This run uses the ASAP7 PDK with modified .lib files. The gates' delay, capacitance and power values were changed, so the results differ from those of the original ASAP7. The other PDK files (.lef, .gds, wire RC) are unchanged.

--- config.mk ---
export PLATFORM = asap7
export DESIGN_NAME = herring_bus_decoder
export DESIGN_NICKNAME = d
export VERILOG_FILES = /design/src/rtl/herring_bus_decoder.sv
export SDC_FILE = /design/constraint.sdc
export NUM_CORES = 1
export LEC_CHECK = 0
export BUFFER_PORTS_ARGS = -buffer_cell BUFx4_ASAP7_75t_R
export CORE_MARGIN = 0.5
export CORE_UTILIZATION = 55
export CORNER = WC
export DETAILED_ROUTE_END_ITERATION = 6
export GPL_TIMING_DRIVEN = 0
export HOLD_SLACK_MARGIN = 10.0
export PLACE_DENSITY_LB_ADDON = 0.15
export SLEW_MARGIN = 20
export SYNTH_ARGS = -nofsm -noshare
export SYNTH_HDL_FRONTEND = slang
export SYNTH_SLANG_ARGS = --single-unit
export WC_NLDM_LIB_FILES = /design/modified/asap7sc7p5t_AO_RVT_SS_nldm_211120.lib /design/modified/asap7sc7p5t_INVBUF_RVT_SS_nldm_220122.lib /design/modified/asap7sc7p5t_OA_RVT_SS_nldm_211120.lib /design/modified/asap7sc7p5t_SIMPLE_RVT_SS_nldm_211120.lib /design/modified/asap7sc7p5t_SEQ_RVT_SS_nldm_220123.lib
--- constraint.sdc ---
# times in ps, capacitances in fF
create_clock -name clk_src -period 299 [get_ports clk_src]
set_clock_uncertainty 15 [all_clocks]
set_input_delay 14.95 -clock clk_src [delete_from_list [all_inputs] [get_ports clk_src]]
set_output_delay 14.95 -clock clk_src [all_outputs]
set_load 1 [all_outputs]
--- src/rtl/herring_bus_decoder.sv ---
// Herring bus decoder: registered chip selects, RAM write strobe and phi2 wait-state stretching.
// Optional RDY timeout is enabled by defining HERRING_RDY_TIMEOUT_EN.
module herring_bus_decoder #(
  parameter int NUM_CS = 5,
  parameter int ADDR_BITS = 6,
  parameter logic [NUM_CS*ADDR_BITS-1:0] CS_BASE =
    {6'b111000, 6'b100011, 6'b100010, 6'b100001, 6'b100000},
  parameter logic [NUM_CS*ADDR_BITS-1:0] CS_MASK =
    {6'b111000, 6'b111111, 6'b111111, 6'b111111, 6'b111111},
  parameter logic [NUM_CS*4-1:0] CS_WAIT = {4'd0, 4'd2, 4'd0, 4'd1, 4'd1},
  parameter int TIMEOUT_CYCLES = 1024
) (
  input  logic                 clk_src,
  input  logic                 reset,
  input  logic                 cpu_clk_out,
  input  logic                 rw,
  input  logic [ADDR_BITS-1:0] address,
  output logic [NUM_CS-1:0]    cs_n,
  output logic                 ram_we_n,
  output logic                 rdy,
  output logic                 timeout_flag
);

  typedef enum logic [1:0] {
    S_IDLE = 2'd0,
    S_WAIT = 2'd1,
    S_DONE = 2'd2
  } state_t;

  // Handshake: rdy=0 holds the CPU in the current cycle; released on the W-th phi2 fall.
  state_t                 state;
  logic                   phi2_m;
  logic                   phi2_s;
  logic                   phi2_d;
  logic [ADDR_BITS-1:0]   addr_r;
  logic                   rw_r;
  logic [3:0]             count;
  logic [NUM_CS-1:0]      cs_next;
  logic [3:0]             win_wait;
  logic                   rise;
  logic                   fall;

  assign rise = phi2_s & ~phi2_d;
  assign fall = ~phi2_s & phi2_d;

  // Descending scan so the lowest-index hit is the last assignment and wins.
  always_comb begin
    cs_next  = '1;
    win_wait = '0;
    for (int k = NUM_CS - 1; k >= 0; k--) begin
      if ((addr_r & CS_MASK[k*ADDR_BITS +: ADDR_BITS]) ==
          (CS_BASE[k*ADDR_BITS +: ADDR_BITS] & CS_MASK[k*ADDR_BITS +: ADDR_BITS])) begin
        cs_next  = ~(NUM_CS'(1) << k);
        win_wait = CS_WAIT[k*4 +: 4];
      end
    end
  end

`ifdef HERRING_RDY_TIMEOUT_EN
  localparam int TW = $clog2(TIMEOUT_CYCLES) + 1;
  logic [TW-1:0] to_cnt;
  logic          to_flag;
  assign timeout_flag = to_flag;
`else
  assign timeout_flag = 1'b0;
`endif

  always_ff @(posedge clk_src) begin
    if (reset) begin
      phi2_m   <= 1'b0;
      phi2_s   <= 1'b0;
      phi2_d   <= 1'b0;
      addr_r   <= '0;
      rw_r     <= 1'b1;
      cs_n     <= '1;
      ram_we_n <= 1'b1;
      rdy      <= 1'b1;
      count    <= '0;
      state    <= S_IDLE;
`ifdef HERRING_RDY_TIMEOUT_EN
      to_cnt   <= '0;
      to_flag  <= 1'b0;
`endif
    end else begin
      phi2_m   <= cpu_clk_out;
      phi2_s   <= phi2_m;
      phi2_d   <= phi2_s;
      addr_r   <= address;
      rw_r     <= rw;
      cs_n     <= cs_next;
      ram_we_n <= ~(phi2_s & ~rw_r);

      case (state)
        S_IDLE: begin
          if (rise && (win_wait != 4'd0)) begin
            count <= win_wait;
            rdy   <= 1'b0;
            state <= S_WAIT;
          end
        end
        S_WAIT: begin
          if (fall) begin
            if (count == 4'd1) begin
              rdy   <= 1'b1;
              count <= 4'd0;
              state <= S_DONE;
            end else begin
              count <= count - 4'd1;
            end
          end
        end
        S_DONE: begin
          // Completing edge of the stretched cycle; its rise is ignored.
          if (fall) state <= S_IDLE;
        end
        default: state <= S_IDLE;
      endcase

`ifdef HERRING_RDY_TIMEOUT_EN
      if (!rdy) begin
        if (to_cnt == TW'(TIMEOUT_CYCLES - 1)) begin
          rdy     <= 1'b1;
          state   <= S_IDLE;
          count   <= 4'd0;
          to_flag <= 1'b1;
          to_cnt  <= '0;
        end else begin
          to_cnt <= to_cnt + TW'(1);
        end
      end else begin
        to_cnt <= '0;
      end
`endif
    end
  end

endmodule
--- asap7_excerpts/config.mk ---
# Some lines of asap7/config.mk
# The design's config.mk overrides what is set with ?=.
export DONT_USE_CELLS          = *x1p*_ASAP7* *xp*_ASAP7*
export DONT_USE_CELLS          += SDF* ICG*
export PLACE_DENSITY ?= 0.60
export MIN_ROUTING_LAYER       ?= M2
export MIN_CLK_ROUTING_LAYER   ?= M4
export MAX_ROUTING_LAYER       ?= M7
--- asap7_excerpts/tech.lef ---
# Some lines of asap7/lef/asap7_tech_1x_201209.lef
LAYER M1
  TYPE ROUTING ;
  DIRECTION VERTICAL ;
  PITCH 0.036 ;
  WIDTH 0.018 ;
END M1
LAYER M2
  TYPE ROUTING ;
  DIRECTION HORIZONTAL ;
  WIDTH 0.018 ;
  PITCH 0.045 0.036 ;
END M2
LAYER M3
  TYPE ROUTING ;
  DIRECTION VERTICAL ;
  PITCH 0.036 ;
  WIDTH 0.018 ;
END M3
LAYER M4
  TYPE ROUTING ;
  DIRECTION HORIZONTAL ;
  PITCH 0.048 ;
  WIDTH 0.024 ;
END M4
LAYER M5
  TYPE ROUTING ;
  DIRECTION VERTICAL ;
  PITCH 0.048 ;
  WIDTH 0.024 ;
END M5
LAYER M6
  TYPE ROUTING ;
  DIRECTION HORIZONTAL ;
  PITCH 0.064 ;
  WIDTH 0.032 ;
END M6
LAYER M7
  TYPE ROUTING ;
  DIRECTION VERTICAL ;
  PITCH 0.064 ;
  WIDTH 0.032 ;
  TYPE ROUTING ;
  DIRECTION VERTICAL ;
END M7
# Some lines of asap7/lef/asap7sc7p5t_28_R_1x_220121a.lef
SITE asap7sc7p5t
  CLASS CORE ;
  SIZE 0.054 BY 0.270 ;
END asap7sc7p5t
--- asap7_excerpts/setRC.tcl ---
# Some lines of asap7/setRC.tcl
# kohm/um and fF/um, for estimates until the routed wires are extracted.
set_layer_rc -layer M2 -resistance 4.62311E-02 -capacitance 1.84542E-01
set_layer_rc -layer M3 -resistance 3.63251E-02 -capacitance 1.53955E-01
set_layer_rc -layer M4 -resistance 2.03083E-02 -capacitance 1.89434E-01
set_layer_rc -layer M5 -resistance 1.93005E-02 -capacitance 1.71593E-01
set_layer_rc -layer M6 -resistance 1.18619E-02 -capacitance 1.76146E-01
set_layer_rc -layer M7 -resistance 1.25311E-02 -capacitance 1.47030E-01
set_wire_rc -signal -resistance 3.23151E-02 -capacitance 1.73323E-01
set_wire_rc -clock -resistance 5.13971E-02 -capacitance 1.44549E-01
--- asap7_excerpts/modified/cells.lib ---
/* modified .lib (not the original values) */
/* An excerpt, not the whole library; the values are the modified ones that the flow read. It holds,
   for a selection of cell families, the type with the most instances after synthesis (run 1). It
   also covers part of the worst setup path after layout (run 1). Some of that path's arcs have
   their delay table, with only the index points near the path's slews and loads. Where several
   tables fit an arc's edges, the slowest sets its delay; tables that set no delay on this path are
   left out. Further tables are examples, with their first few index points only. All files have the
   units and conditions of the first. Everything else is left out. */
/* /design/modified/asap7sc7p5t_AO_RVT_SS_nldm_211120.lib (modified) */
library (asap7sc7p5t_AO_RVT_SS_nldm_211120) {
  delay_model : table_lookup;
  capacitive_load_unit (1,ff);
  leakage_power_unit : "1pW";
  time_unit : "1ps";
  voltage_unit : "1V";
  nom_voltage : 0.63;
  lu_table_template (delay_template_7x7_x1) {
    variable_1 : input_net_transition;
    variable_2 : total_output_net_capacitance;
  }
  cell (AO21x1_ASAP7_75t_R) {
    area : 0.08748;
    leakage_power () {
      value : 2967.76;
    }
    pin (Y) {
      direction : output;
      function : "(A1 * A2) + (B)";
    }
    pin (A1) {
      direction : input;
      capacitance : 0.411605;
    }
    pin (A2) {
      direction : input;
      capacitance : 0.422602;
    }
    pin (B) {
      direction : input;
      capacitance : 0.423313;
    }
  }
  cell (AO32x1_ASAP7_75t_R) {
    area : 0.11664;
    pin (Y) {
      direction : output;
      function : "(A1 * A2 * A3) + (B1 * B2)";
      timing () {
        related_pin : "B2";
        timing_sense : positive_unate;
        timing_type : combinational;
        when : "(A1 * A2 * !A3 * B1)";
        cell_fall (delay_template_7x7_x1) {
          index_1 ("5, 10");
          index_2 ("0.72, 1.44");
          values ( \
            "37.7804, 42.4456", \
            "39.1143, 43.6894" \
          );
        }
      }
    }
    pin (A1) {
      direction : input;
      capacitance : 0.373582;
    }
    pin (A2) {
      direction : input;
      capacitance : 0.306283;
    }
    pin (A3) {
      direction : input;
      capacitance : 0.344923;
    }
    pin (B1) {
      direction : input;
      capacitance : 0.332314;
    }
    pin (B2) {
      direction : input;
      capacitance : 0.298475;
    }
  }
}
/* /design/modified/asap7sc7p5t_INVBUF_RVT_SS_nldm_220122.lib (modified) */
library (asap7sc7p5t_INVBUF_RVT_SS_nldm_211120) {
  lu_table_template (delay_template_7x7_x1) {
    variable_1 : input_net_transition;
    variable_2 : total_output_net_capacitance;
  }
  power_lut_template (power_template_7x7_x1) {
    variable_1 : input_transition_time;
    variable_2 : total_output_net_capacitance;
  }
  cell (BUFx2_ASAP7_75t_R) {
    area : 0.0729;
    leakage_power () {
      value : 4563.88;
    }
    pin (Y) {
      direction : output;
      function : "A";
    }
    pin (A) {
      direction : input;
      capacitance : 0.46598;
    }
  }
  cell (BUFx3_ASAP7_75t_R) {
    area : 0.08748;
    pin (Y) {
      direction : output;
      function : "A";
      timing () {
        related_pin : "A";
        timing_sense : positive_unate;
        timing_type : combinational;
        cell_rise (delay_template_7x7_x1) {
          index_1 ("20, 40");
          index_2 ("1.44, 2.88");
          values ( \
            "24.7002, 28.0982", \
            "30.8022, 34.2393" \
          );
        }
      }
    }
    pin (A) {
      direction : input;
      capacitance : 0.54069;
    }
  }
  cell (BUFx6f_ASAP7_75t_R) {
    area : 0.1458;
    pin (Y) {
      direction : output;
      function : "A";
      timing () {
        related_pin : "A";
        timing_sense : positive_unate;
        timing_type : combinational;
        cell_fall (delay_template_7x7_x1) {
          index_1 ("20, 40");
          index_2 ("2.88, 5.76");
          values ( \
            "26.2155, 29.2952", \
            "32.4768, 35.5775" \
          );
        }
      }
    }
    pin (A) {
      direction : input;
      capacitance : 1.0297;
    }
  }
  cell (INVx1_ASAP7_75t_R) {
    area : 0.04374;
    leakage_power () {
      value : 1195.1;
    }
    pin (Y) {
      direction : output;
      function : "!A";
      internal_power () {
        related_pin : "A";
        rise_power (power_template_7x7_x1) {
          index_1 ("5, 10, 20");
          index_2 ("0.72, 1.44, 2.88");
          values ( \
            "0.0891669, 0.0905434, 0.091522", \
            "0.086618, 0.08858, 0.0897335", \
            "0.0836973, 0.0850538, 0.0864993" \
          );
        }
      }
    }
    pin (A) {
      direction : input;
      capacitance : 0.561403;
    }
  }
  cell (INVx2_ASAP7_75t_R) {
    area : 0.05832;
    pin (Y) {
      direction : output;
      function : "!A";
      timing () {
        related_pin : "A";
        timing_sense : negative_unate;
        timing_type : combinational;
        cell_rise (delay_template_7x7_x1) {
          index_1 ("20, 40");
          index_2 ("1.44, 2.88, 5.76");
          values ( \
            "11.1111, 14.9293, 22.0749", \
            "14.7099, 20.053, 27.8467" \
          );
        }
      }
    }
    pin (A) {
      direction : input;
      capacitance : 1.07608;
    }
  }
}
/* /design/modified/asap7sc7p5t_OA_RVT_SS_nldm_211120.lib (modified) */
library (asap7sc7p5t_OA_RVT_SS_nldm_211120) {
  lu_table_template (delay_template_7x7_x1) {
    variable_1 : input_net_transition;
    variable_2 : total_output_net_capacitance;
  }
  cell (OA211x2_ASAP7_75t_R) {
    area : 0.11664;
    leakage_power () {
      value : 3299.74;
    }
    pin (Y) {
      direction : output;
      function : "(A1 * B * C) + (A2 * B * C)";
    }
    pin (A1) {
      direction : input;
      capacitance : 0.425367;
    }
    pin (A2) {
      direction : input;
      capacitance : 0.452519;
    }
    pin (B) {
      direction : input;
      capacitance : 0.343045;
    }
    pin (C) {
      direction : input;
      capacitance : 0.352647;
    }
  }
  cell (OAI21x1_ASAP7_75t_R) {
    area : 0.11664;
    pin (Y) {
      direction : output;
      function : "(!A1 * !A2) + (!B)";
      timing () {
        related_pin : "A1";
        timing_sense : negative_unate;
        timing_type : combinational;
        cell_fall (delay_template_7x7_x1) {
          index_1 ("20, 40");
          index_2 ("0.72, 1.44, 2.88");
          values ( \
            "7.63979, 9.49781, 12.9094", \
            "9.50772, 11.7074, 15.5885" \
          );
        }
      }
    }
    pin (A1) {
      direction : input;
      capacitance : 0.966546;
    }
    pin (A2) {
      direction : input;
      capacitance : 0.821905;
    }
    pin (B) {
      direction : input;
      capacitance : 1.09751;
    }
  }
}
/* /design/modified/asap7sc7p5t_SIMPLE_RVT_SS_nldm_211120.lib (modified) */
library (asap7sc7p5t_SIMPLE_RVT_SS_nldm_211120) {
  lu_table_template (delay_template_7x7_x1) {
    variable_1 : input_net_transition;
    variable_2 : total_output_net_capacitance;
  }
  power_lut_template (power_template_7x7_x1) {
    variable_1 : input_transition_time;
    variable_2 : total_output_net_capacitance;
  }
  cell (AND2x2_ASAP7_75t_R) {
    area : 0.08748;
    leakage_power () {
      value : 4381.41;
    }
    pin (Y) {
      direction : output;
      function : "(A * B)";
      internal_power () {
        related_pin : "B";
        rise_power (power_template_7x7_x1) {
          index_1 ("5, 10, 20");
          index_2 ("1.44, 2.88, 5.76");
          values ( \
            "0.0999706, 0.104327, 0.108195", \
            "0.098748, 0.102815, 0.10679", \
            "0.0961913, 0.0999583, 0.103711" \
          );
        }
      }
    }
    pin (A) {
      direction : input;
      capacitance : 0.460921;
    }
    pin (B) {
      direction : input;
      capacitance : 0.5051;
    }
  }
  cell (AND3x1_ASAP7_75t_R) {
    area : 0.08748;
    pin (Y) {
      direction : output;
      function : "(A * B * C)";
      timing () {
        related_pin : "B";
        timing_sense : positive_unate;
        timing_type : combinational;
        cell_rise (delay_template_7x7_x1) {
          index_1 ("10, 20");
          index_2 ("0.72, 1.44, 2.88, 5.76");
          values ( \
            "33.1878, 38.7891, 48.5224, 66.5397", \
            "35.4933, 41.0743, 50.8164, 68.8351" \
          );
        }
      }
    }
    pin (A) {
      direction : input;
      capacitance : 0.565128;
    }
    pin (B) {
      direction : input;
      capacitance : 0.526467;
    }
    pin (C) {
      direction : input;
      capacitance : 0.525653;
    }
  }
  cell (NAND2x1_ASAP7_75t_R) {
    area : 0.08748;
    leakage_power () {
      value : 1111.69;
    }
    pin (Y) {
      direction : output;
      function : "(!A) + (!B)";
      timing () {
        related_pin : "A";
        timing_sense : negative_unate;
        timing_type : combinational;
        cell_rise (delay_template_7x7_x1) {
          index_1 ("5, 10, 20");
          index_2 ("0.72, 1.44, 2.88");
          values ( \
            "7.85002, 10.3392, 15.2125", \
            "8.71229, 11.2228, 16.1164", \
            "10.5675, 13.0628, 17.9566" \
          );
        }
      }
    }
    pin (A) {
      direction : input;
      capacitance : 0.897152;
    }
    pin (B) {
      direction : input;
      capacitance : 0.896711;
    }
  }
  cell (NOR2x1_ASAP7_75t_R) {
    area : 0.08748;
    leakage_power () {
      value : 2380.45;
    }
    pin (Y) {
      direction : output;
      function : "(!A * !B)";
      timing () {
        related_pin : "A";
        timing_sense : negative_unate;
        timing_type : combinational;
        cell_rise (delay_template_7x7_x1) {
          index_1 ("5, 10, 20");
          index_2 ("0.72, 1.44");
          values ( \
            "8.92461, 11.9007", \
            "9.96915, 12.9673", \
            "11.7774, 14.798" \
          );
        }
      }
    }
    pin (A) {
      direction : input;
      capacitance : 0.761566;
    }
    pin (B) {
      direction : input;
      capacitance : 0.77408;
    }
  }
  cell (OR4x1_ASAP7_75t_R) {
    area : 0.10206;
    leakage_power () {
      value : 1425.47;
    }
    pin (Y) {
      direction : output;
      function : "(A) + (B) + (C) + (D)";
      timing () {
        related_pin : "A";
        timing_sense : positive_unate;
        timing_type : combinational;
        cell_rise (delay_template_7x7_x1) {
          index_1 ("5, 10, 20");
          index_2 ("0.72, 1.44");
          values ( \
            "18.7532, 23.5004", \
            "20.5762, 25.3243", \
            "24.0158, 28.7738" \
          );
        }
      }
    }
    pin (A) {
      direction : input;
      capacitance : 0.570608;
    }
    pin (B) {
      direction : input;
      capacitance : 0.525176;
    }
    pin (C) {
      direction : input;
      capacitance : 0.521029;
    }
    pin (D) {
      direction : input;
      capacitance : 0.540694;
    }
  }
  cell (TIELOx1_ASAP7_75t_R) {
    area : 0.04374;
    leakage_power () {
      value : 3.46789;
    }
    pin (L) {
      direction : output;
      function : "0";
    }
  }
}
/* /design/modified/asap7sc7p5t_SEQ_RVT_SS_nldm_220123.lib (modified) */
library (asap7sc7p5t_SEQ_RVT_SS_nldm_220123) {
  lu_table_template (delay_template_7x7) {
    variable_1 : input_net_transition;
    variable_2 : total_output_net_capacitance;
  }
  power_lut_template (passive_power_template_7x1) {
    variable_1 : input_transition_time;
  }
  cell (DFFHQNx1_ASAP7_75t_R) {
    area : 0.2916;
    leakage_power () {
      value : 5037.18;
    }
    pin (QN) {
      direction : output;
      function : "IQN";
      timing () {
        related_pin : "CLK";
        timing_sense : non_unate;
        timing_type : rising_edge;
        cell_fall (delay_template_7x7) {
          index_1 ("40, 80, 160");
          index_2 ("1.44, 2.88, 5.76");
          values ( \
            "70.7101, 81.0469, 96.1011", \
            "79.1082, 89.4406, 104.493", \
            "90.8658, 101.227, 116.28" \
          );
        }
      }
    }
    pin (CLK) {
      direction : input;
      capacitance : 0.464504;
      internal_power () {
        when : "(!D * !QN)";
        fall_power (passive_power_template_7x1) {
          index_1 ("5, 10");
          values ( \
            "0.356529, 0.354867" \
          );
        }
      }
    }
    pin (D) {
      direction : input;
      capacitance : 0.545715;
    }
    ff (IQN,IQNN) {
      clocked_on : "CLK";
      next_state : "!D";
    }
  }
}
The following results are with the modified .lib, not the original.
# == Word level (Yosys, flattened, before mapping) ==
# Cells that the tools add are included.
# word_totals
register_bits,23
in_bits,10
output_inout_bits,8
word_cells,67
# classes
n_addsub,1
n_eq_ne,12
mux,22
n_bitwise,7
n_reduce_logical,11
# op_table
cell,count
equality test 6 bit (second input constant),4
2-to-1 mux 4 bit,5
2-to-1 mux 2 bit,8
inequality test 2 bit (second input constant),4
case mux 4 bit (2 select lines),1
AND reduction 4 bit,2
case mux 2 bit (3 select lines),1
2-to-1 mux 5 bit,1
OR reduction 5 bit,1
equality test 4 x 1 -> 1 bit (second input constant),1
2-to-1 mux 1 bit,4
inverter 1 bit,4
nonzero test 4 bit,1
OR reduction 4 bit,1
subtractor 4 x 1 -> 4 bit (second input constant),1
AND 1 bit,3
equality test 3 bit (second input constant),1
2-to-1 mux 3 bit,1
AND reduction 3 bit,1
OR reduction 3 bit,1
equality test 2 x 1 -> 1 bit (second input constant),1
equality test 2 bit (second input constant),1
zero test 2 bit,1
case mux 1 bit (2 select lines),1
3 further kinds,3

# == Longest topological paths before layout ==
# Gate-level depths: netlist (run 1).
# logic_depth
ltp_word,9
ltp_mapped,7
ltp_nobuf,5

# == Worst setup path before layout (run 1) ==
# OpenSTA, ideal clock, no wires.
# synth_timing
path_kind,register to register
from,register addr_r[5]
to,register count[1]
arrival_ps,247.8
setup_slack_ps,15.1
stages_incl_launch_ff,7
path_buffers,1
synth_period_minus_slack_ps,283.9
path_cell_list,DFFHQNx1 INVx2 AND4x2 AO21x2 AND2x2 AO32x1 BUFx6f
# synth_via
elab_chain_cells,9
elab_cells_between_ends,14
cone_classes,5 x eq/ne; 6 x mux; 3 x reduce/logical
# synth_lines
element,line,rtl
"start, declared",35,logic [ADDR_BITS-1:0] addr_r;
"start signal, assigned",88,addr_r <= address;
equality test 6 bit,51,if ((addr_r & CS_MASK[k*ADDR_BITS +: ADDR_BITS]) ==
2-to-1 mux 2 bit (3 in a row),51,
2-to-1 mux 4 bit (*),51,
nonzero test 4 bit,95,if (rise && (win_wait != 4'd0)) begin
logical AND 1 bit,95,
inequality test 2 bit (no source line),-,
AND reduction 3 bit (no source line),-,
"end signal, assigned",96,count <= win_wait;
"end signal, assigned",108,count <= count - 4'd1;
"end, declared",37,logic [3:0] count;
# Every way passes the cells marked *; elsewhere a longest branch is shown, timed or not. The select of a mux whose other input is x is not followed.
# A chain may end at the register's enable or synchronous reset.

# == Final worst setup path (run 1) ==
# Same ends and word-level chain as after synthesis.

# == The excerpt's cells in the synthesized netlist (run 1) ==
# synth_cells_by_type
cell_type,count,area_um2
DFFHQNx1,23,6.707
INVx1,18,0.787
AND2x2,10,0.875
AO21x1,7,0.612
AND3x1,5,0.437
NAND2x1,5,0.437
BUFx2,5,0.364
AO32x1,3,0.350
OA211x2,3,0.350
OR4x1,3,0.306
NOR2x1,3,0.262
BUFx3,2,0.175
BUFx6f,1,0.146
OAI21x1,1,0.117
INVx2,1,0.058
TIELOx1,1,0.044
other types (11),19,2.070
total,110,14.099

# == Slew, load and delay along the final worst setup path (run 1) ==
# Loads are pin plus wire capacitance. Wire resistance can move a delay away from a plain table lookup.
# layout_path_start
path_kind,register to register
launch_clock_arrival_ps,62.9
# layout_path_arcs
cell_type,arc,edges,input_wire_delay_ps,in_slew_ps,fanout,output_load_fF,arc_delay_ps
DFFHQNx1,CLK->QN,rise->fall,0.0,51.4,2,1.68,74.8
INVx2,A->Y,fall->rise,0.1,33.8,1,0.70,11.1
AND4x2,A->Y,rise->rise,0.1,11.9,3,2.29,51.2
BUFx3,A->Y,rise->rise,0.4,31.0,2,1.02,27.1
AND3x1,B->Y,rise->rise,0.1,11.0,2,1.66,40.5
OAI21x1,A1->Y,rise->fall,0.2,31.6,1,0.32,7.6
AO32x1,B2->Y,fall->fall,0.0,8.0,1,1.28,42.1
BUFx6f,A->Y,fall->fall,0.1,21.2,1,0.67,24.2
# layout_capture
arrival_ps,342.3
required_ps,348.5
setup_slack_ps,6.1

The following results are with the modified .lib, not the original.
==> reports/results.env, run 1 <==
RUN_STATUS='finished clean'
IO-PIN-COUNT=18
GRT_MAX_DEGREE=13
LAYOUT-DRIVE-GT1-SHARE_PCT=47.0
CLOCK-SINKS=23
DIE_X_UM=6.06
SYNTH-ASYNC-RESET-RATIO_PCT=0
FINALWORSTPATHREQUIREDPERIOD_PS=293
GRT_OVERFLOW_TOTAL=0
SYNTH_AREA_LEADERS='DFFHQNx1 (48%), AND2x2 (6.2%), INVx1 (5.6%)'
SYNTH_LARGEST_AREA_CELL='DFFHQNx1'
POST_SYNTH_NUM_CELL_TYPES=27
FP.DIEAREA_UM2=36.8
TIMING.CRITICAL_PATH.FROM='addr_r[5]'
R2R_SLACK_PS=6
CRITICAL_PATH_SOURCE_TYPE='flop'
AVG_CELL_AREA_SYN_UM2=0.128
FINAL_MAX_SLEW_VIOL_COUNT=0
YOSYSWARNINGCOUNT=1
CP-END-KIND='flop'
LEAKAGEPOWER_nW=472
CRITPATHREQUIREDTIME_PS=348
WORSTMARGINPINSLEW_PS=60.3
DETAIL_ROUTE.FIRST_PASS.ITERATIONS=2
IR_WORST_VDD_mV=2.94
MAX_CAP_VIOL_COUNT=0
SYNTH_AREA_UM2=14.1
AVGROUTEDWIREPERCELL_UM=1.18
CTS-HTREE-LEVELS=1
POWER_PER_CELL_AREA_mW_PER_MM2=5490
SETUP_REPAIR_AFTER_GLOBAL_ROUTING_MISSED_ITS_MARGIN='no'
WORST-SETUP-PATH-TYPE='reg2reg'
CTS_TREE='done'
RR_ENDPOINT='count[1]'
CTS_INSERTED_BUFFERS=3
SYNTHESIS.INSTANCES=110
ENDPOINT='count[1]'
GROUTE.USAGE.OVERALL_PCT=8.44
SETUP_VIOL=0
P_INT_uW=75.2
TIMING.MAX_SLEW.REL_SLACK_PCT=81.2
REPORT.FINAL.HOLD_VIOL_COUNT=0
SYNTH_NETS=120
FIRST_PASS_GRT_WIRE_LENGTH_UM=387
YOSYSTOPAREACELLSHARE_PCT=47.6
DRC=0
SYNTH.FF_LATCH_COUNT=23
YOSYSSEQAREASHARE_PCT=47.6
SYNTH_FLOP_CELL='DFFHQNx1'
WORST_SETUP_HOLD_PATH_CLK_SLEW_PS=51
DRT_WL_TOTAL_UM=218
REG2REG_DEPTH=7
LAYOUT_WORST_PATH_CYCLE_SHARE_PCT=98.0
PLACE_WORST_SETUP_SLACK_PS=0.679
FIN_NETS=160
WORSTPATHMAXFANOUT=3
POWER_SWITCHING_uW=25.8
INSERTION_DELAY_PS=63
SYNTHTOLAYOUTAREAGROWTH_PCT=31.1
CORE_ROWS=18
SETUP_WS_PS=6.12
DESIGN.CORE.AREA_UM2=24.4
HP-CLASS='in2reg'
SWITCHING_SHARE_PCT=25.4
P_SEQ_SHARE_PCT=57.6
R2R-START='addr_r[5]'
WEIGHTED_CONGESTION_AT_THE_END_OF_ROUTABILITY_DRIVEN_GLOBAL_PLACEMENT=0.506
CP_DATA_ARRIVAL_TIME_PS=342
PLACEMENT.IO_BUFFERS=16
DETAILEDROUTE.FIRSTITERATIONVIOLATIONS=18
PEAK_FREQ_GHz=3.41
POSTROUTEANTENNANETS=0
SHARE_COMB_OF_TOTAL_POWER_PCT=12.1
ANTENNA_CELLS_INSERTED=0
TOTAL_NEG_SETUP_SLACK_PS=0
CTS.ROOT.BUFFER_CELL='BUFx2'
VIA_COUNT_OF_THE_FIRST_GLOBAL_ROUTING_PASS=1005
VIASPERCELL=5.77
ROUTE.VIAS.TOTAL=1068
CHIPHEIGHT_UM=6.06
CLOCK_GROUP_SHARE_OF_TOTAL_POWER_PCT=30.3
CTS_MAX_PATH_BUFFERS=2
DPL.HPWL_UM=156
FLOORPLAN.INITIALDENSITY_PCT=57.8
==> power by group through the flow <==
stage	Sequential, mW	Combinational [mW]	Clock (mW)
global placement	0.0608	0.00879	0
finish	0.0585	0.0123	0.0307
global route	0.0586	0.0129	0.0331
detailed placement	0.0609	0.00894	0
floorplan	0.0607	0.00531	0
CTS	0.0585	0.0122	0.0314
==> state kept, by name, summed over array words and instances, names as in the netlist, 2 cells and up <==
signal / flops
cs_n: 5
addr_r: 6
count: 4
state: 2
==> synth_stat cells (all sizes together) (2+ instances only) <==
cell type and instances:
AND2 10, AND3 5, AND4 3, AO21 8
AO32 3, AOI21 3, BUF 9, DFFHQN 23
INV 19, NAND2 5, NOR2 3, OA21 3
OA211 3, OR2 2, OR3 3, OR4 3
==> worst max-delay path: stages, from the launching register on <==
cell and delay [ps]:
DFFHQNx1 75, INVx2 11, AND4x2 51, BUFx3 27, AND3x1 40, OAI21x1 8, AO32x1 42, BUFx6f 24
==> cells in the final DEF (no fill, tap or decap) <==
cell type / netlist / layout
OA33x2: 1 / 1
AO21x2: 1 / 1
NAND2x1: 5 / 5
INVx1: 18 / 18
AOI21x1: 3 / 3
OA21x2: 3 / 3
OR3x1: 3 / 3
OA211x2: 3 / 3
OR4x1: 3 / 3
AND4x2: 1 / 1
INVx2: 1 / 1
OAI21x1: 1 / 1
BUFx3: 2 / 4
AND2x2: 10 / 10
AND5x1: 1 / 1
BUFx6f: 1 / 1
DFFHQNx1: 23 / 23
BUFx2: 5 / 26
AND4x1: 2 / 2
TIELOx1: 1 / 1
AND3x1: 5 / 5
BUFx4: 0 / 16
AOI211x1: 1 / 1
AO32x1: 3 / 3
AO21x1: 7 / 7
OR2x2: 2 / 2
NOR2x1: 3 / 3
BUFx5: 1 / 1
==> routing by layer <==
layer | track usage, % | vias up | routed length (um)
M7 | 0 | - | 0
M6 | 0 | 0 | 0
M5 | 2.47 | 0 | 4
M2 | 17.2 | 561 | 78
M1 | - | 436 | -
M4 | 2.63 | 11 | 22
M3 | 18.7 | 60 | 113
==> kinds of logic (layout without fill, tap and decap cells) <==
| group | Yosys count | count (layout) | share of synthesized area [%] |
|---|---|---|---|
| AND/OR/NAND/NOR | 35 | 35 | 22.6 |
| other | 1 | 1 | 0.310 |
| AO/OA/AOI/OAI | 23 | 23 | 17.8 |
| buffers and inverters | 28 | 67 | 11.7 |
| flip-flops | 23 | 23 | 47.6 |
==> worst min-delay path by stage <==
stage	depth (start not counted)	slack, ps	start	to
floorplan	1	11	address[0]	addr_r[0]
global placement	1	33	rw_r	ram_we_n
detailed placement	1	34	rw_r	ram_we_n
CTS	4	15	reset	phi2_s
global route	4	13	cpu_clk_out	phi2_m
finish	4	17	reset	phi2_s
==> stage by stage <==
| stage | hold slack, ps | cell area [um^2] | total power [mW] | std cells | utilization [%] |
|---|---|---|---|---|---|
| detailed placement | 33.6 | 16.8 | 0.0698 | 162 | 68.8 |
| finish | 17.1 | 18.5 | 0.102 | 185 | 75.7 |
| CTS | 15.2 | 18.5 | 0.102 | 185 | 75.7 |
| global route | 13.3 | 18.5 | 0.105 | 185 | 75.7 |
| floorplan | 11.3 | 14.1 | 0.0660 | 110 | - |
| global placement | 33.3 | 16.8 | 0.0696 | 162 | 68.8 |
==> what timing repair did <==
item                       4_1_cts  5_1_grt
resized for setup                0        0
hold endpoints to repair        17        0
hold buffers                    17        0
setup endpoints to repair        2        0
setup buffers                    2        0
==> layout make-up <==
type | instances | area (um^2)
clock buffer | 4 | 0.292
sequential | 23 | 6.71
buffer | 9 | 0.802
tap | 36 | 1.05
multi-input combinational | 58 | 5.70
inverter | 19 | 0.846
tie | 1 | 0.0437
fill | 119 | 5.92
timing repair buffer | 35 | 3.05
Power figures use the tool's default switching activity.
==> run 2, diff against run 1 <==
Settings changed: BUFFER_PORTS_ARGS -buffer_cell BUFx4_ASAP7_75t_R to -buffer_cell BUFx2_ASAP7_75t_R.
The following results are with the modified .lib, not the original.
==> run 2 against run 1 <==
Routed wire length up 7.8%. Register-to-register slack worse by 3 ps. Critical path depth fell by 1. Non-clock buffer count grew 8.
==> reports/results.env, run 2 (same netlist as run 1, synthesis figures left out) <==
TOTAL_NEG_SETUP_SLACK_PS=0  # unchanged
PLACE_WORST_SETUP_SLACK_PS=3.04  # +2.36 ps
TIMING.CRITICAL_PATH.FROM='addr_r[5]'
RUN_STATUS='finished clean'
GROUTE.USAGE.OVERALL_PCT=8.69  # +0.24 points
CP_DATA_ARRIVAL_TIME_PS=332  # -10 ps
STDCELL_COUNT=193  # +4.3%
MOSTFREQUENTLAYOUTCELL='BUFx2'
LARGEST_REGISTERS_IN_THE_FINAL_LAYOUT='addr_r: 6 flops, cs_n: 5 flops, count: 4 flops'
TIMING.MAX_SLEW.REL_SLACK_PCT=79.0  # -2.1 points
DRT_WL_TOTAL_UM=235  # +7.8%
CTS-HTREE-LEVELS=1  # unchanged
WORST_SETUP_HOLD_PATH_CLK_SLEW_PS=53  # +2 ps
ROUTE.VIAS.TOTAL=1062  # -0.56%
P_SEQ_SHARE_PCT=56.9  # -0.7 points
WORSTPATHMAXFANOUT=5  # +2
PEAK_FREQ_GHz=3.38  # -1.1%
PLACEMENT.IO_BUFFERS=16  # unchanged
POSTROUTEANTENNANETS=0  # unchanged
IO-PIN-COUNT=18  # unchanged
DRC=0  # unchanged
CRITICAL_PATH_SOURCE_TYPE='flop'
VIASPERCELL=5.50  # -4.7%
DESIGN.CORE.AREA_UM2=24.4  # unchanged
POWER_PER_CELL_AREA_mW_PER_MM2=5530  # +0.75%
LAYOUT_WORST_PATH_CYCLE_SHARE_PCT=99.0  # +1.1 points
DIE_X_UM=6.06  # unchanged
CTS_MAX_PATH_BUFFERS=2  # unchanged
WORST_MIN_DELAY_PATH_STARTPOINT='reset'
SHARE_COMB_OF_TOTAL_POWER_PCT=12.4  # +0.3 points
MAX_CAP_VIOL_COUNT=0  # unchanged
SETUP_VIOL=0  # unchanged
ANTENNA_CELLS_INSERTED=0  # unchanged
CTS_INSERTED_BUFFERS=3  # unchanged
CP-END-KIND='flop'
R2R-START='addr_r[5]'
PLACED_INSTANCES=162  # unchanged
SETUP_WS_PS=2.98  # -3.15 ps
CLOCK-SINKS=23  # unchanged
CTS.ROOT.BUFFER_CELL='BUFx2'
POWER_SWITCHING_uW=27.2  # +5.5%
CRITPATHREQUIREDTIME_PS=335  # -13 ps
HP-CLASS='in2reg'
CP_CELL_SEQUENCE='INVx2, AND4x2, AO21x2, AND2x2, AO32x1, BUFx6f'
COMMONEST_NON_FILL_NON_TAP_CELLS_IN_THE_LAYOUT='BUFx2 (50), DFFHQNx1 (23), INVx1 (18), AND2x2 (10), AO21x1 (7)'
CTS_TREE='done'
IR_WORST_VDD_mV=2.75  # -6.7%
SWITCHING_SHARE_PCT=26.5  # +1.0 points
FLOORPLAN.INITIALDENSITY_PCT=57.8  # unchanged
INSERTION_DELAY_PS=64  # about the same
SYNTHTOLAYOUTAREAGROWTH_PCT=32.0
CLOCK_GROUP_SHARE_OF_TOTAL_POWER_PCT=30.7  # +0.4 points
FIRST_PASS_GRT_WIRE_LENGTH_UM=393  # +1.6%
AVGROUTEDWIREPERCELL_UM=1.22  # +3.3%
WORST-SETUP-PATH-TYPE='reg2reg'
GRT_OVERFLOW_TOTAL=0  # unchanged
TOP_REGISTER='addr_r'
CHIPHEIGHT_UM=6.06  # unchanged
CP_SLOWEST_STAGE_DELAY_PS=77  # +2 ps
GRT_MAX_DEGREE=13  # unchanged
FIN_NETS=168  # +5.0%
FINAL_MAX_SLEW_VIOL_COUNT=0  # unchanged
FINALWORSTPATHREQUIREDPERIOD_PS=296  # +3.15 ps
LAYOUT-DRIVE-GT1-SHARE_PCT=49.7  # +2.7 points
CORE_ROWS=18  # unchanged
P_INT_uW=75.2  # about the same
LEAKAGEPOWER_nW=463  # -1.7%
REPORT.FINAL.HOLD_VIOL_COUNT=0  # unchanged
WEIGHTED_CONGESTION_AT_THE_END_OF_ROUTABILITY_DRIVEN_GLOBAL_PLACEMENT=0.512  # +1.1%
CRITPATHSLOWESTCELL='DFFHQNx1'
WORSTMARGINPINSLEW_PS=67.1  # +6.87 ps
VIA_COUNT_OF_THE_FIRST_GLOBAL_ROUTING_PASS=1019  # +1.4%
LARGEST_REGISTER_FFS=6  # unchanged
DETAIL_ROUTE.FIRST_PASS.ITERATIONS=2  # unchanged
DPL.HPWL_UM=156  # unchanged
DETAILEDROUTE.FIRSTITERATIONVIOLATIONS=10  # -8
FP.DIEAREA_UM2=36.8  # unchanged
[run 2: final cells by class]
type                       instances  area [um^2]
inverter                          19        0.846
clock buffer                       4        0.292
multi-input combinational         58         5.70
timing repair buffer              43         3.16
fill                             124         5.80
sequential                        23         6.71
tap                               36         1.05
tie                                1       0.0437
buffer                             9        0.802
[run 2: power by group through the flow]
stage / sequential (mW) / combinational [mW] / clock [mW]
6_report: 0.0586 / 0.0127 / 0.0317
5_1_grt: 0.0587 / 0.0133 / 0.0335
4_1_cts: 0.0585 / 0.0118 / 0.0318
3_5_place_dp: 0.0609 / 0.00784 / 0
3_3_place_gp: 0.0608 / 0.00774 / 0
2_1_floorplan: 0.0607 / 0.00531 / 0
[run 2: final timing paths]
| check | to | slack, ps | cells after the start |
|---|---|---|---|
| max reg2reg | count[1] | 3 | 6 |
| min reg2reg | ram_we_n | 33 | 1 |
| min | rdy | 12 | 4 |
| max | count[1] | 3 | 6 |
[run 2: repair_timing]
| action | 4_1_cts | 5_1_grt |
|---|---|---|
| gates resized for setup | 0 | 0 |
| setup buffers | 0 | 2 |
| setup endpoints to repair | 1 | 2 |
| hold endpoints to repair | 17 | 1 |
| hold buffers | 24 | 1 |
| gates cloned | 0 | 0 |
| pin swaps | 1 | 0 |
[run 2: metrics by stage]
| step | total power, mW | cell area, um^2 | hold slack (ps) | util, % |
|---|---|---|---|---|
| 5_1_grt | 0.106 | 18.6 | 12.1 | 76.2 |
| 2_1_floorplan | 0.0660 | 14.1 | 11.3 | - |
| 6_report | 0.103 | 18.6 | 12.1 | 76.2 |
| 3_3_place_gp | 0.0686 | 16.3 | 33.3 | 66.8 |
| 3_5_place_dp | 0.0687 | 16.3 | 33.7 | 66.8 |
| 4_1_cts | 0.102 | 18.4 | 10.3 | 75.2 |
[run 2: per-layer routing]
layer  share of wire (%)  GRT usage [%]  vias to the layer above  wire (um)
M6                     0              0                        0          0
M5                   3.4           3.21                        0          8
M3                    54           19.4                       65        126
M7                     0              0                        -          0
M4                   7.2           2.04                       14         17
M2                    35           17.5                      531         83
M1                     -              -                      452          -
[run 2: worst max-delay path: cells and delay by family, from the launching register on]
| kind | cells | cell delay (ps) |
|---|---|---|
| buf+inv | 2 | 34 |
| compound gates | 2 | 71 |
| simple gates | 2 | 85 |
| flops | 1 | 77 |
==> run 3, diff against run 2 <==
Settings changed: ABC_AREA set to 1, CORE_UTILIZATION 55 to 56, HOLD_SLACK_MARGIN 10.0 to not set.
The following results are with the modified .lib, not the original.
==> run 3 against run 2 <==
Critical path depth increased by 2. Routed wire length unchanged. Die area increased by 8.1%. Critical path type unchanged. Largest cell class is now multi-input combinational cells. Highest routed layer unchanged.
==> reports/results.env, run 3 <==
CRITPATHREQUIREDTIME_PS=343  # +8 ps
YOSYSTOPAREACELLSHARE_PCT=42.6  # -5.0 points
IR_WORST_VDD_mV=6.01  # +120%
POWER_SWITCHING_uW=108  # +300%
DRC=0  # unchanged
CTS_INSERTED_BUFFERS=3  # unchanged
SYNTH_FLOP_CELL='DFFHQNx1'
SWITCHING_SHARE_PCT=47.4  # +21 points
CRITPATHSLOWESTCELL='DFFHQNx1'
HP-CLASS='in2reg'
TIMING.MAX_SLEW.REL_SLACK_PCT=71.6  # -7.4 points
SETUP_REPAIR_AFTER_GLOBAL_ROUTING_MISSED_ITS_MARGIN='no'
PEAK_FREQ_GHz=3.95  # +17%
GRT_MAX_DEGREE=14  # +1
REPORT.FINAL.HOLD_VIOL_COUNT=0  # unchanged
SYNTH_AREA_LEADERS='DFFHQNx1 (43%), NAND2x1 (9.4%), OAI21x1 (8.9%)'
CTS-HTREE-LEVELS=1  # unchanged
SYNTH_AREA_UM2=15.8  # +12%
MOSTFREQUENTLAYOUTCELL='BUFx2'
RR_ENDPOINT='state[0]'
POWER_PER_CELL_AREA_mW_PER_MM2=11500  # +110%
LEAKAGEPOWER_nW=382  # -17%
RUN_STATUS='finished clean'
WORST-SETUP-PATH-TYPE='reg2reg'
SYNTH.CELLS.MOST_FREQUENT='DFFHQNx1 (23), INVx1 (20), NAND2x1 (17), NOR2x1 (14), OAI21x1 (12)'
PLACE_WORST_SETUP_SLACK_PS=49.2  # +46.2 ps
HOLDPATHSTAGES=4  # unchanged
LAYOUT-DRIVE-GT1-SHARE_PCT=40.1  # -9.6 points
TOP_REGISTER='addr_r'
CLOCK-SINKS=23  # unchanged
COMMONEST_NON_FILL_NON_TAP_CELLS_IN_THE_LAYOUT='BUFx2 (41), DFFHQNx1 (23), INVx1 (20), NAND2x1 (17), NOR2x1 (14)'
TOTAL_NEG_SETUP_SLACK_PS=0  # unchanged
SYNTH-ASYNC-RESET-RATIO_PCT=0  # unchanged
PLACEMENT.CELL_AREA_UM2=18.0  # +11%
CRITICAL_PATH_SOURCE_TYPE='flop'
DPL.HPWL_UM=163  # +4.1%
R2R_SLACK_PS=46  # +43 ps
WORSTPATHMAXFANOUT=8  # +3
DETAIL_ROUTE.FIRST_PASS.ITERATIONS=4  # +2
POSTROUTEANTENNANETS=0  # unchanged
WORST_MIN_DELAY_PATH_STARTPOINT='address[5]'
SETUP_WS_PS=45.9  # +42.9 ps
CP_CELL_SEQUENCE='INVx4, NOR2x2, OAI21x1, NAND2x1, INVx2, NAND3x1, NOR2x1, NOR2x2'
CTS_MAX_PATH_BUFFERS=2  # unchanged
WORST_SETUP_HOLD_PATH_CLK_SLEW_PS=61  # +8 ps
LARGEST_REGISTER_FFS=6  # unchanged
HOLD-PATH-ENDPOINT='addr_r[5]'
CTS_TREE='done'
VIA_COUNT_OF_THE_FIRST_GLOBAL_ROUTING_PASS=1029  # +0.98%
FIRST_PASS_GRT_WIRE_LENGTH_UM=428  # +8.9%
SHARE_COMB_OF_TOTAL_POWER_PCT=48.1  # +36 points
SYNTH_NETS=131  # +9.2%
LARGEST_REGISTERS_IN_THE_FINAL_LAYOUT='addr_r: 6 flops, cs_n: 5 flops, count: 4 flops'
MULTIINPUTGATEAREA_UM2=7.64  # +34%
CORE_ROWS=19  # +1
PATH_COMMON_CELL='NOR2x2'
DRT_WL_TOTAL_UM=235  # unchanged
CP_SLOWEST_STAGE_DELAY_PS=106  # +29 ps
INSERTION_DELAY_PS=67  # +2 ps
FP.DIEAREA_UM2=39.8  # +8.1%
CHIPHEIGHT_UM=6.31  # +4.0%
CTS.REPAIR.RESIZED=0  # unchanged
REGAREA_UM2=6.71  # unchanged
ANTENNA_CELLS_INSERTED=0  # unchanged
SYNTH.FF_LATCH_COUNT=23  # unchanged
SYNTHESIS.INSTANCES=121  # +10%
REG2REG_DEPTH=8  # +2
FILL_CELLS=146  # +18%
GROUTE.USAGE.OVERALL_PCT=8.24  # -0.45 points
CLOCK_GROUP_SHARE_OF_TOTAL_POWER_PCT=14.1  # -17 points
FIN_NETS=173  # +3.0%
P_INT_uW=119  # +59%
CTS.ROOT.BUFFER_CELL='BUFx2'
ROUTE.VIAS.TOTAL=1020  # -4.0%
FLOORPLAN.INITIALDENSITY_PCT=58.7  # +0.89 points
CP_DATA_ARRIVAL_TIME_PS=297  # -35 ps
MAX_CAP_VIOL_COUNT=0  # unchanged
LAYOUT_WORST_PATH_CYCLE_SHARE_PCT=84.7  # -14 points
SYNTH_LARGEST_AREA_CELL='DFFHQNx1'
DESIGN.CORE.AREA_UM2=26.9  # +10%
DIE_X_UM=6.31  # +4.0%
SETUP_VIOL=0  # unchanged
GRT_OVERFLOW_TOTAL=0  # unchanged
AVGROUTEDWIREPERCELL_UM=1.18  # -3.5%
DETAILEDROUTE.FIRSTITERATIONVIOLATIONS=12  # +2
WORSTMARGINPINSLEW_PS=91.0  # +23.8 ps
FINALWORSTPATHREQUIREDPERIOD_PS=253  # -42.9 ps
PLACEMENT.IO_BUFFERS=16  # unchanged
R2R-START='state[1]'
FINAL_CELL_AREA_UM2=19.9  # +6.7%
CP-END-KIND='flop'
YOSYSWARNINGCOUNT=1  # unchanged
YOSYS.CELL_COUNT.TOP_TYPE='DFFHQNx1'
POST_SYNTH_NUM_CELL_TYPES=22  # -19%
AVG_CELL_AREA_SYN_UM2=0.130  # +1.6%
P_SEQ_SHARE_PCT=37.9  # -19 points
FINAL_MAX_SLEW_VIOL_COUNT=0  # unchanged
YOSYSSEQAREASHARE_PCT=42.6  # -5.0 points
SYNTHTOLAYOUTAREAGROWTH_PCT=26.0
IO-PIN-COUNT=18  # unchanged
WEIGHTED_CONGESTION_AT_THE_END_OF_ROUTABILITY_DRIVEN_GLOBAL_PLACEMENT=0.475  # -7.2%
HOLD_SLACK_PS=2.88  # -9.23 ps
VIASPERCELL=5.10  # -7.3%
## run 3: cell count changes after synthesis, moves of 4 or more
| cell | delta |
|---|---|
| NOR2x1 | +11 |
| AO21x1 | -6 |
| NAND2x1 | +12 |
| NOR2x2 | +4 |
| NAND3x1 | +6 |
| BUFx2 | -4 |
| AND3x1 | -4 |
| OAI21x1 | +11 |
## run 3: power groups by stage
stage | Sequential, mW | Clock (mW) | Combinational (mW)
2_1_floorplan | 0.0871 | 0 | 0.0948
3_3_place_gp | 0.0885 | 0 | 0.103
3_5_place_dp | 0.0888 | 0 | 0.105
4_1_cts | 0.0863 | 0.0323 | 0.109
5_1_grt | 0.0876 | 0.0344 | 0.116
6_report | 0.0861 | 0.0320 | 0.109
## run 3: layer usage
layer	wire length [um]	track usage, %	part of all wire, %
M5	13	3.08	5.5
M2	85	17.3	36
M6	0	0	0
M7	0	0	0
M3	126	17.5	54
M4	9	2.27	3.8
## run 3: critical path, delay by kind of cell, from the launching register on
kind,cells,cell delay [ps]
flip-flops,1,106
AND/OR/NAND/NOR,5,76
buffers and inverters,2,30
AO/OA/AOI/OAI,1,16
## run 3: cell families (layout without fill, tap and decap cells)
family | after synthesis | count (layout) | synth area share (%)
buffers and inverters | 26 | 67 | 8.70
flip-flops | 23 | 23 | 42.6
AO/OA/AOI/OAI | 14 | 14 | 10.4
AND/OR/NAND/NOR | 57 | 57 | 38.1
other | 1 | 1 | 0.278
## run 3: per-stage QoR
stage,std cells,utilization (%),power (mW)
3_5_place_dp,175,67.1,0.194
6_report,200,73.9,0.227
2_1_floorplan,121,-,0.182
5_1_grt,200,73.9,0.238
3_3_place_gp,175,67.1,0.192
4_1_cts,199,73.6,0.228
## run 3: final cells by class
class / instances / share of cell area [%]
multi-input cells: 71 / 38.5
flip-flops and latches: 23 / 33.8
repair buffers: 37 / 13.6
inverters: 24 / 5.80
well taps: 38 / 5.58
clock buffers: 3 / 1.10
plain buffers: 2 / 1.10
clock inverters: 1 / 0.367
tie cells: 1 / 0.220
## run 3: worst max-delay path by stage
stage	from	end	slack, ps	depth (start not counted)
2_1_floorplan	state[1]	state[1]	63	8
3_3_place_gp	state[1]	state[0]	52	8
3_5_place_dp	state[1]	state[0]	49	8
4_1_cts	state[1]	state[0]	47	8
5_1_grt	state[1]	state[1]	35	8
6_report	state[1]	state[0]	46	8
## run 3: what timing repair did
item	CTS	global route
hold endpoints to repair	13	1
hold buffers	20	1
setup buffers	0	0
